**src/rtl/mem_arbiter.sv**
```systemverilog
// Two-requester register<->memory access arbiter: IDLE/ISSUE/DONE sequencer with alternating priority.
// Optional completed-transaction counters are built only when MEM_ARB_PERF_EN is defined.
module mem_arbiter #(
    parameter  int unsigned ADDR_W = 8,
    parameter  int unsigned REG_W  = 2,
    localparam int unsigned CNT_W  = 8
) (
    input  logic              clk,
    input  logic              rst_n,
    input  logic              req0,
    input  logic              req1,
    input  logic              op0,
    input  logic              op1,
    input  logic [REG_W-1:0]  reg0,
    input  logic [REG_W-1:0]  reg1,
    input  logic [ADDR_W-1:0] addr0,
    input  logic [ADDR_W-1:0] addr1,
    output logic              gnt0,
    output logic              gnt1,
    output logic              ack0,
    output logic              ack1,
    output logic              mem_run,
    output logic              mem_op,
    output logic [REG_W-1:0]  mem_reg,
    output logic [ADDR_W-1:0] mem_addr,
    output logic              busy,
    output logic [CNT_W-1:0]  cnt0,
    output logic [CNT_W-1:0]  cnt1
);

    typedef enum logic [1:0] {
        IDLE  = 2'd0,
        ISSUE = 2'd1,
        DONE  = 2'd2
    } state_t;

    typedef struct packed {
        logic              op;
        logic [REG_W-1:0]  rsel;
        logic [ADDR_W-1:0] addr;
    } cmd_t;

    state_t state;
    state_t state_next;

    logic   any_req_c;
    logic   winner_c;
    logic   last_gnt;
    logic   last_gnt_next;
    cmd_t   cmd0_c;
    cmd_t   cmd1_c;
    cmd_t   cap;
    cmd_t   cap_next;

    logic   gnt0_d;
    logic   gnt1_d;
    logic   ack0_d;
    logic   ack1_d;
    logic   mem_run_d;
    logic   busy_d;
    cmd_t   mem_cmd_d;

    assign any_req_c = req0 | req1;
    // On contention the requester that did not win last time goes first.
    assign winner_c  = (req0 & req1) ? ~last_gnt : req1;
    assign cmd0_c    = {op0, reg0, addr0};
    assign cmd1_c    = {op1, reg1, addr1};

    // State register.
    always_ff @(posedge clk or negedge rst_n) begin
        if (!rst_n) begin
            state <= IDLE;
        end else begin
            state <= state_next;
        end
    end

    // Next-state logic.
    always_comb begin
        state_next = state;
        case (state)
            IDLE:    if (any_req_c) state_next = ISSUE;
            ISSUE:   state_next = DONE;
            DONE:    state_next = IDLE;
            default: state_next = IDLE;
        endcase
    end

    // Winner and payload are latched only when leaving IDLE, so later input changes are ignored.
    always_comb begin
        last_gnt_next = last_gnt;
        cap_next      = cap;
        if ((state == IDLE) && any_req_c) begin
            last_gnt_next = winner_c;
            cap_next      = winner_c ? cmd1_c : cmd0_c;
        end
    end

    always_ff @(posedge clk or negedge rst_n) begin
        if (!rst_n) begin
            last_gnt <= 1'b1;
            cap      <= '0;
        end else begin
            last_gnt <= last_gnt_next;
            cap      <= cap_next;
        end
    end

    // Output decode from the upcoming state, so the registered outputs line up with the state.
    always_comb begin
        gnt0_d    = 1'b0;
        gnt1_d    = 1'b0;
        ack0_d    = 1'b0;
        ack1_d    = 1'b0;
        mem_run_d = 1'b0;
        busy_d    = 1'b0;
        mem_cmd_d = '0;
        case (state_next)
            ISSUE: begin
                gnt0_d    = ~last_gnt_next;
                gnt1_d    = last_gnt_next;
                mem_run_d = 1'b1;
                busy_d    = 1'b1;
                mem_cmd_d = cap_next;
            end
            DONE: begin
                gnt0_d    = ~last_gnt_next;
                gnt1_d    = last_gnt_next;
                ack0_d    = ~last_gnt_next;
                ack1_d    = last_gnt_next;
                busy_d    = 1'b1;
                mem_cmd_d = cap_next;
            end
            default: ;
        endcase
    end

    always_ff @(posedge clk or negedge rst_n) begin
        if (!rst_n) begin
            gnt0     <= 1'b0;
            gnt1     <= 1'b0;
            ack0     <= 1'b0;
            ack1     <= 1'b0;
            mem_run  <= 1'b0;
            busy     <= 1'b0;
            mem_op   <= 1'b0;
            mem_reg  <= '0;
            mem_addr <= '0;
        end else begin
            gnt0     <= gnt0_d;
            gnt1     <= gnt1_d;
            ack0     <= ack0_d;
            ack1     <= ack1_d;
            mem_run  <= mem_run_d;
            busy     <= busy_d;
            mem_op   <= mem_cmd_d.op;
            mem_reg  <= mem_cmd_d.rsel;
            mem_addr <= mem_cmd_d.addr;
        end
    end

`ifdef MEM_ARB_PERF_EN
    localparam logic [CNT_W-1:0] CNT_MAX = '1;

    // Saturating per-requester completion counters.
    always_ff @(posedge clk or negedge rst_n) begin
        if (!rst_n) begin
            cnt0 <= '0;
            cnt1 <= '0;
        end else begin
            if (ack0 && (cnt0 != CNT_MAX)) cnt0 <= cnt0 + CNT_W'(1);
            if (ack1 && (cnt1 != CNT_MAX)) cnt1 <= cnt1 + CNT_W'(1);
        end
    end
`else
    assign cnt0 = '0;
    assign cnt1 = '0;
`endif

endmodule

```
**config.mk**
```make
export PLATFORM = asap7
export DESIGN_NAME = mem_arbiter
export DESIGN_NICKNAME = d
export VERILOG_FILES = /design/src/rtl/mem_arbiter.sv
export SDC_FILE = /design/constraint.sdc
export NUM_CORES = 1
export LEC_CHECK = 0
export BUFFER_PORTS_ARGS = -buffer_cell BUFx2_ASAP7_75t_R
export CORE_MARGIN = 1.2
export CORE_UTILIZATION = 54
export CORNER = TC
export DETAILED_ROUTE_END_ITERATION = 8
export PLACE_DENSITY = 0.94
export SYNTH_ARGS = -nofsm -noshare
export SYNTH_HDL_FRONTEND = slang
export SYNTH_SLANG_ARGS = --single-unit
```
**constraint.sdc**
```tcl
# times in ps, capacitances in fF
create_clock -name clk -period 440 [get_ports clk]
set_clock_uncertainty 10 [all_clocks]
set_input_delay 88 -clock clk [delete_from_list [all_inputs] [get_ports clk]]
set_output_delay 88 -clock clk [all_outputs]
set_load 3 [all_outputs]
```
==> results of run 1 <==
power groups by stage:
stage          logic [mW]  registers, mW  clock network, mW
5_1_grt             0.191          0.159             0.0437
6_report            0.180          0.156             0.0401
3_3_place_gp        0.179          0.158                  0
2_1_floorplan       0.157          0.157                  0
3_5_place_dp        0.181          0.159                  0
4_1_cts             0.181          0.156             0.0405
routing by layer:
layer / routed length [um] / track usage (%) / vias to the layer above
M1: - / - / 547
M3: 151 / 10.97 / 129
M2: 103 / 11.20 / 677
M4: 53 / 3.730 / 35
M7: 0 / 0 / -
M5: 31 / 3.883 / 0
M6: 0 / 0 / 0
cell families (layout without fill, tap and decap cells):
| kind of cell | count (synthesis) | in the layout | share of synthesized area (%) |
|---|---|---|---|
| buf+inv | 55 | 81 | 15.66 |
| compound gates | 37 | 37 | 21.03 |
| flops | 30 | 30 | 53.79 |
| simple gates | 21 | 21 | 9.103 |
| other cells | 2 | 46 | 0.4138 |
cell usage after synthesis (2+ instances only):
master       count  area [um^2]
OAI21x1          2       0.2333
INVx3            2       0.1458
OA211x2         12        1.400
OA21x2          11        1.123
AO221x1         11        1.604
INVx1           30        1.312
AND3x1           3       0.2624
AND2x2          14        1.225
BUFx6f           2       0.2916
BUFx3            2       0.1750
DFFASRHQNx1     30        11.37
BUFx2           19        1.385
worst register-to-register path, stage delays in order, from the launching register on:
cell and delay [ps]:
DFFASRHQNx1 81, AND2x4 30, OAI21x1 28, INVx1 82
OA211x2 51
final cells by class:
type / count / area (um^2)
fill: 212 / 10.82
inverter: 32 / 1.458
timing repair buffer: 42 / 3.062
multi-input combinational: 58 / 6.371
sequential: 30 / 11.37
clock buffer: 7 / 0.5103
tap: 44 / 1.283
tie: 46 / 2.012
metrics by stage:
stage | utilization, % | setup WS (ps) | cell area [um^2]
after floorplan | - | 213.7 | 23.07
after global placement | 69.29 | 124.8 | 25.56
after detailed placement | 69.29 | 120.0 | 25.56
after CTS | 70.67 | 143.7 | 26.07
after global routing | 70.67 | 131.4 | 26.07
final | 70.67 | 141.4 | 26.07
worst paths after layout:
check	depth (start not counted)	start	slack (ps)	end
worst max-delay path	4	state[1]	141	mem_op
worst min-delay path	1	rst_n	45	ack1
worst max register to register	4	state[1]	141	mem_op
worst min register to register	2	cap[1]	61	cap[1]
max in group asynchronous	1	rst_n	317	last_gnt
min in group clk	2	cap[1]	61	cap[1]
==> results.tsv, run 1 <==
stage	metric	value	unit
clock_network	CTS sink count	30	
power	Net Switching	133.4	uW
worst_setup_path	worst-path maximum fanout	23	
worst_setup_path	CP bufs+invs	1	
finish	most frequent cells in the layout	BUFx2, INVx1, DFFASRHQNx1, TIEHIx1, TIELOx1	
power	P_int	243.3	uW
synthesis	Syn Inst Count	145	
worst_setup_path	WP data arrival	320	ps
worst_hold_path	type of the worst min-delay path	input pin to async pin	
placement	dpl hpwl	277.7	um
power	power consumption	376.7	uW
timing	worst slew pin tran	141.7	ps
grt	largest net degree at the start of global routing	31	
die	Die H	8.656	um
worst_setup_path	WS Path Type	flip-flop to flip-flop	
finish	share of post-route cells with drive strength above 1	41.86	%
synthesis	#FFs+latches synth	30	
detailed_routing	DR vias/cell	5.359	
timing	worst hold slack	44.56	ps
die	Rows	22	
grt	global-route wire length before repair	564	um
synthesis	Syn. warnings	1	
synthesis	Synth async-reset ratio	100.0	%
detailed_routing	Remaining DRCs	0	
power	leak pwr	14.82	nW
timing	unrepaired setup endpoints after global routing	false	
die	starting density of the core	57.31	%
clock_network	clock slew at reported path FFs	25	ps
synthesis	Post-Synthesis Cell Area	21.14	um^2
die	Die ar.	74.93	um^2
timing	Max Fclk	3.349	GHz
clock_network	CTS buffer count	5	
flow_run	Max-cap violations	0	
synthesis	sequential cell area fraction in the yosys report	53.79	%
worst_setup_path	CP Cell Sequence	AND2x4 > OAI21x1 > INVx1 > OA211x2	
finish	Layout Cells excl Fill	259	
power	Switching Share	35.41	%
detailed_routing	Via Count	1388	
worst_setup_path	Critical Path RT	461	ps
finish	area grow syn2layout	23.31	%
timing	final hold vios	0	
grt	Overflow after GRT	0	
grt	vias in the first global route	1347	
finish	n_diodes	0	
power	PD cells	14450	nW/um^2
clock_network	Post-CTS Repair Setup Buffers	0	
placement	gpl congestion	0.4839	
finish	most common cell after layout, fill and taps aside	BUFx2	
grt	Total GRT Usage	5.980	%
timing	Slew HR	55.70	%
worst_setup_path	slowest stage delay, CP	81	ps
placement	Placed Instances	252	
clock_network	clk buf depth	2	
power	Logic pwr share	47.9	%
clock_network	# hold bufs at CTS	0	
placement	Port Buffers	42	
clock_network	clock root buffer	BUFx2	
timing	max-slew violations	0	
timing	crit path time final	298.6	ps
detailed_routing	1st-pass router iterations	4	
power	peak supply drop	3.896	mV
worst_setup_path	CP endpoint kind	flip-flop	
synthesis	synth unique cells	19	
worst_setup_path	Worst Setup Start Kind	flip-flop	
clock_network	H-tree depth	2	
detailed_routing	post-route ant nets	0	
detailed_routing	mean routed wirelength per cell	1.309	um
clock_network	worst skew pair latency	49	ps
power	sequential share of power	41.5	%
die	Core Area	36.89	um^2
timing	period utilization	67.87	%
timing	setup TNS	0	ps
worst_setup_path	master of the slowest instance on the critical path	DFFASRHQNx1	
die	Die X	8.656	um
outcome	status	complete, no violations	
timing	Final setup viols	0	
worst_setup_path	cell family with most CP delay	flip-flops	
finish	Largest register FFs	11	
detailed_routing	total wire length	339	um
die	num ports	59	
clock_network	CTS tree	built	
clock_network	CTS resizes	0	
synthesis	ys flop type	DFFASRHQNx1	
synthesis	syn avg cell area	0.1458	um^2
detailed_routing	Initial DRC Count	56	
power	clock share of power	10.6	%
finish	# nets final	241	
Note: power is estimated with default switching activity, not from simulation.
==> inputs of run 2 (changes only) <==
--- a/config.mk
+++ b/config.mk
@@ -5,12 +5,13 @@
 export SDC_FILE = /design/constraint.sdc
 export NUM_CORES = 1
 export LEC_CHECK = 0
+export ABC_AREA = 1
 export BUFFER_PORTS_ARGS = -buffer_cell BUFx2_ASAP7_75t_R
 export CORE_MARGIN = 1.2
-export CORE_UTILIZATION = 54
+export CORE_UTILIZATION = 52
 export CORNER = TC
 export DETAILED_ROUTE_END_ITERATION = 8
-export PLACE_DENSITY = 0.94
+export PLACE_DENSITY = 0.9
 export SYNTH_ARGS = -nofsm -noshare
 export SYNTH_HDL_FRONTEND = slang
 export SYNTH_SLANG_ARGS = --single-unit
==> constraint.sdc (replaced) <==
# times in ps, capacitances in fF
create_clock -name clk -period 295 [get_ports clk]
set_clock_uncertainty 10 [all_clocks]
set_input_delay 59 -clock clk [delete_from_list [all_inputs] [get_ports clk]]
set_output_delay 59 -clock clk [all_outputs]
set_load 3 [all_outputs]
==> run 2 against run 1 <==
Effect of this change:
- synthesized area up 17%
- die area up 15%
- non-clock buffer count up 4
- combinational power up 58%
- final cell count up 17%
- critical endpoint is now mem_run
- largest power group unchanged
==> results.tsv, run 2 <==
stage	metric	value	unit
grt	vias in the first global route	1530	
finish	Reg area	11.37	um^2
clock_network	worst skew pair latency	50	ps
timing	crit path time final	257.6	ps
placement	gpl congestion	0.4760	
placement	dpl hpwl	328.1	um
worst_setup_path	worst-path maximum fanout	4	
clock_network	H-tree depth	2	
clock_network	CTS tree	built	
clock_network	clk buf depth	2	
grt	largest net degree at the start of global routing	31	
synthesis	Synth async-reset ratio	100.0	%
timing	Final setup viols	0	
finish	# nets final	279	
clock_network	CTS sink count	30	
power	PD cells	19290	nW/um^2
die	starting density of the core	56.05	%
die	num ports	59	
timing	final hold vios	0	
detailed_routing	mean routed wirelength per cell	1.301	um
timing	max-slew violations	0	
placement	area of placed instances	29.34	um^2
placement	worst slack at placement	36.70	ps
finish	Largest register FFs	11	
worst_setup_path	worst reg2reg endpoint	gnt0	
finish	area grow syn2layout	22.30	%
synthesis	Syn. warnings	1	
finish	n_diodes	0	
grt	Overflow after GRT	0	
finish	fill cell total of the finished layout	266	
power	Switching Share	39.36	%
die	Die X	9.293	um
worst_hold_path	type of the worst min-delay path	input pin to async pin	
finish	design area	30.22	um^2
synthesis	synth unique cells	22	
synthesis	most common cell in the synthesized netlist	INVx1	
detailed_routing	Initial DRC Count	12	
worst_setup_path	CP endpoint kind	output pin	
synthesis	Yosys top cell area share	46.02	%
die	Die H	9.293	um
detailed_routing	DR WL M4	41	um
finish	share of post-route cells with drive strength above 1	31.10	%
worst_setup_path	R2R Setup Slk	43	ps
finish	most frequent cells in the layout	BUFx2, INVx1, DFFASRHQNx1, TIEHIx1, AOI21x1	
timing	Max Fclk	3.881	GHz
detailed_routing	post-route ant nets	0	
synthesis	Syn Inst Count	180	
synthesis	Area contributors post-synth	DFFASRHQNx1, AOI21x1, INVx1, OAI21x1, BUFx2	
clock_network	Post-CTS Repair Setup Buffers	0	
detailed_routing	Remaining DRCs	0	
die	Rows	24	
power	Net Switching	229.5	uW
synthesis	sequential cell area fraction in the yosys report	46.02	%
worst_setup_path	WP data arrival	189	ps
power	Logic pwr share	48.8	%
worst_setup_path	Crit Reg-Reg Startpoint	last_gnt	
synthesis	Post-Synthesis Cell Area	24.71	um^2
synthesis	synth cell count leaders	INVx1, DFFASRHQNx1, AOI21x1, BUFx2	
timing	min setup slack post-route	37.36	ps
clock_network	CTS buffer count	5	
worst_setup_path	WS Path Type	flip-flop to output pin	
die	Die ar.	86.36	um^2
outcome	status	complete, no violations	
die	Core Area	44.09	um^2
timing	setup TNS	0	ps
detailed_routing	wl on M2	135	um
timing	worst hold slack	15.34	ps
clock_network	clock slew at reported path FFs	29	ps
timing	Slew HR	59.09	%
power	peak supply drop	3.695	mV
finish	Multi-input gate area	9.185	um^2
synthesis	ys flop type	DFFASRHQNx1	
power	clock share of power	15.6	%
worst_setup_path	Crit. Startpoint	mem_run	
grt	Total GRT Usage	6.137	%
placement	Port Buffers	42	
worst_setup_path	Worst Setup Start Kind	flip-flop	
finish	most common cell after layout, fill and taps aside	BUFx2	
clock_network	clock root buffer	BUFx2	
clock_network	CTS resizes	0	
power	sequential share of power	35.6	%
detailed_routing	1st-pass router iterations	2	
detailed_routing	DR vias/cell	4.997	
synthesis	syn avg cell area	0.1373	um^2
timing	worst slew pin tran	130.9	ps
detailed_routing	total wire length	393	um
synthesis	#FFs+latches synth	30	
detailed_routing	M3 routed wirelength	187	um
timing	period utilization	87.33	%
worst_setup_path	FF-to-FF path depth	4	
grt	global-route wire length before repair	675	um
worst_setup_path	Critical Path RT	226	ps
power	P_int	353.5	uW
timing	unrepaired setup endpoints after global routing	false	
flow_run	Max-cap violations	0	
clock_network	# hold bufs at CTS	0	
detailed_routing	Via Count	1509	
power	leak pwr	18.35	nW
synthesis	area leader, netlist	DFFASRHQNx1	
## run 2: cell types whose count changed after synthesis, moves of 11 or more
cell	before	now
AOI21x1	0	22
AND2x2	14	1
INVx1	30	42
NOR2x1	0	12
OA211x2	12	0
AO221x1	11	0
## run 2: logic make-up (layout without fill, tap and decap cells)
family	Yosys count	in the layout	share of synthesized area (%)
AND/OR/NAND/NOR	43	43	20.00
other	2	46	0.3540
flip-flops	30	30	46.02
buffers and inverters	68	98	16.46
AO/OA/AOI/OAI	37	37	17.17
## run 2: layout make-up
cell class	instances	area share (%)
sequential	30	37.63
multi-input combinational	80	30.39
timing repair buffer	46	11.29
tie	46	6.657
inverter	44	6.464
tap	48	4.631
clock buffer	8	2.943
## run 2: power by group through the flow
| stage | clock [mW] | sequential, mW | combinational (mW) |
|---|---|---|---|
| after global routing | 0.0961 | 0.210 | 0.301 |
| after detailed placement | 0 | 0.212 | 0.288 |
| after global placement | 0 | 0.210 | 0.284 |
| after floorplan | 0 | 0.208 | 0.251 |
| after CTS | 0.0918 | 0.208 | 0.288 |
| final | 0.0909 | 0.207 | 0.285 |
## run 2: per-stage QoR
step | cells | power (mW) | util, %
2_1_floorplan | 224 | 0.4590 | -
3_3_place_gp | 294 | 0.4941 | 66.53
3_5_place_dp | 294 | 0.4993 | 66.53
4_1_cts | 302 | 0.5880 | 68.55
5_1_grt | 302 | 0.6071 | 68.55
6_report | 302 | 0.5830 | 68.55
## run 2: metal layers
layer  part of all wire (%)  GRT usage [%]
M7                        0              0
M6                        0              0
M5                      7.1          3.241
M4                       10          3.819
M3                       48          11.73
M2                       34          11.45
## run 2: worst max-delay path, cell delays in order, from the launching register on
cell and delay (ps):
DFFASRHQNx1 82, INVx1 26, BUFx2 29
## run 2: how the worst max path moves through the flow
stage	endpoint	depth (start not counted)	slack [ps]
6_report	mem_run	2	37
5_1_grt	mem_run	2	27
4_1_cts	mem_run	2	36
3_5_place_dp	gnt0	6	37
3_3_place_gp	gnt0	6	40
2_1_floorplan	mem_addr[1]	5	75
==> inputs of run 3 (changes only) <==
--- a/config.mk
+++ b/config.mk
@@ -7,11 +7,13 @@
 export LEC_CHECK = 0
 export ABC_AREA = 1
 export BUFFER_PORTS_ARGS = -buffer_cell BUFx2_ASAP7_75t_R
+export CELL_PAD_IN_SITES_DETAIL_PLACEMENT = 1
+export CELL_PAD_IN_SITES_GLOBAL_PLACEMENT = 1
 export CORE_MARGIN = 1.2
-export CORE_UTILIZATION = 52
+export CORE_UTILIZATION = 43
 export CORNER = TC
 export DETAILED_ROUTE_END_ITERATION = 8
-export PLACE_DENSITY = 0.9
+export PLACE_DENSITY = 0.94
 export SYNTH_ARGS = -nofsm -noshare
 export SYNTH_HDL_FRONTEND = slang
 export SYNTH_SLANG_ARGS = --single-unit
==> constraint.sdc (replaced) <==
# times in ps, capacitances in fF
create_clock -name clk -period 300 [get_ports clk]
set_clock_uncertainty 10 [all_clocks]
set_input_delay 60 -clock clk [delete_from_list [all_inputs] [get_ports clk]]
set_output_delay 60 -clock clk [all_outputs]
set_load 3 [all_outputs]
==> run 3 against run 2 <==
Effect of this change:
- first-iteration DRC count is 75% lower
- wire length is 16% higher
- sequential power is essentially flat
- die area rose by 15%
- via count rose by 2.9%
- global-route usage is 0.11 points higher
==> results.tsv, run 3 (same netlist as run 2, synthesis figures left out) <==
stage	metric	value	unit
power	P_int	347.2	uW
die	Rows	27	
grt	Overflow after GRT	0	
timing	min setup slack post-route	39.00	ps
power	sequential share of power	35.1	%
power	Net Switching	233.4	uW
placement	Port Buffers	42	
worst_setup_path	WS Path Type	flip-flop to output pin	
worst_setup_path	Crit Reg-Reg Startpoint	last_gnt	
detailed_routing	1st-pass router iterations	4	
worst_setup_path	Worst Setup Start Kind	flip-flop	
grt	Total GRT Usage	6.246	%
finish	Largest register FFs	11	
clock_network	CTS resizes	0	
clock_network	H-tree depth	2	
clock_network	clock slew at reported path FFs	31	ps
timing	Max Fclk	3.831	GHz
detailed_routing	DR vias/cell	4.994	
worst_setup_path	Crit. Startpoint	mem_run	
finish	Layout Cells excl Fill	311	
worst_setup_path	Critical Path RT	230	ps
detailed_routing	Remaining DRCs	0	
finish	area grow syn2layout	24.25	%
worst_setup_path	WP data arrival	191	ps
finish	most frequent cells in the layout	BUFx2, INVx1, DFFASRHQNx1, TIEHIx1, AOI21x1	
placement	Placed Instances	302	
grt	M4 global-route usage	3.391	%
worst_hold_path	type of the worst min-delay path	input pin to async pin	
grt	global route hottest layer	M3	
detailed_routing	post-route ant nets	0	
die	Die H	9.981	um
power	power consumption	580.7	uW
clock_network	clock root buffer	BUFx2	
detailed_routing	total wire length	457	um
timing	crit path time final	261.0	ps
die	starting density of the core	45.16	%
clock_network	clk buf depth	2	
finish	design area	30.71	um^2
clock_network	CTS sink count	30	
worst_setup_path	CP endpoint kind	output pin	
finish	# nets final	282	
clock_network	worst skew pair latency	51	ps
finish	n_diodes	0	
worst_setup_path	worst-path maximum fanout	4	
grt	global-route wire length before repair	775	um
timing	final hold vios	0	
power	Switching Share	40.20	%
power	clock share of power	14.8	%
timing	worst hold slack	10.24	ps
power	leak pwr	18.77	nW
grt	M2 GRT Util	11.70	%
clock_network	CTS tree	built	
power	Logic pwr share	50.1	%
timing	Final setup viols	0	
flow_run	Max-cap violations	0	
timing	period utilization	87.00	%
grt	vias in the first global route	1662	
placement	worst slack at placement	38.57	ps
placement	gpl congestion	0.5009	
placement	dpl hpwl	380.9	um
timing	unrepaired setup endpoints after global routing	false	
placement	area of placed instances	29.80	um^2
grt	largest net degree at the start of global routing	21	
die	num ports	59	
die	Die X	9.981	um
grt	M3 usage	12.76	%
power	peak supply drop	4.033	mV
finish	Post-Route Utilization	56.12	%
detailed_routing	mean routed wirelength per cell	1.469	um
die	Core Area	54.72	um^2
power	PD cells	18910	nW/um^2
timing	max-slew violations	0	
detailed_routing	Initial DRC Count	3	
timing	Slew HR	57.18	%
timing	worst slew pin tran	137.0	ps
detailed_routing	Via Count	1553	
die	Die ar.	99.62	um^2
clock_network	CTS buffer count	5	
finish	share of post-route cells with drive strength above 1	31.91	%
timing	setup TNS	0	ps
outcome	status	complete, no violations	
finish	most common cell after layout, fill and taps aside	BUFx2	
==> run 3: worst paths after layout <==
| kind | end | slack (ps) | depth (start not counted) |
|---|---|---|---|
| setup / recovery | mem_run | 39 | 2 |
| hold / removal | cap[6] | 10 | 2 |
| setup reg to reg | gnt0 | 42 | 4 |
| hold reg to reg | cap[6] | 58 | 2 |
| max in group asynchronous | cap[10] | 197 | 3 |
| min in group clk | cap[9] | 33 | 5 |
==> run 3: power groups by stage <==
| stage | logic (mW) | clock network (mW) | registers, mW |
|---|---|---|---|
| finish | 0.291 | 0.0860 | 0.204 |
| global route | 0.306 | 0.0910 | 0.207 |
| CTS | 0.294 | 0.0872 | 0.204 |
| detailed placement | 0.293 | 0 | 0.208 |
| global placement | 0.289 | 0 | 0.207 |
| floorplan | 0.247 | 0 | 0.205 |
==> run 3: final cells by class <==
class | count | area, um^2
repair buffers | 49 | 3.776
tie cells | 46 | 2.012
clock buffers | 7 | 0.7436
inverters | 44 | 1.954
multi-input cells | 80 | 9.185
flip-flops and latches | 30 | 11.37
fillers | 416 | 24.01
clock inverters | 1 | 0.08748
well taps | 54 | 1.575
==> run 3: routing by layer <==
layer,part of all wire (%),wire (um),vias up
M7,0,0,-
M6,0,0,0
M5,5.7,26,0
M4,9.0,41,30
M3,51,232,88
M2,34,157,820
M1,-,-,615
==> run 3: critical path, stage by stage (launching register included) <==
cell and delay, ps:
DFFASRHQNx1 83, INVx1 27, BUFx2 29
==> run 3: repair_timing <==
item                      4_1_cts  5_1_grt
setup buffers                   0        0
hold buffers                    1        0
hold endpoints to repair        9        0
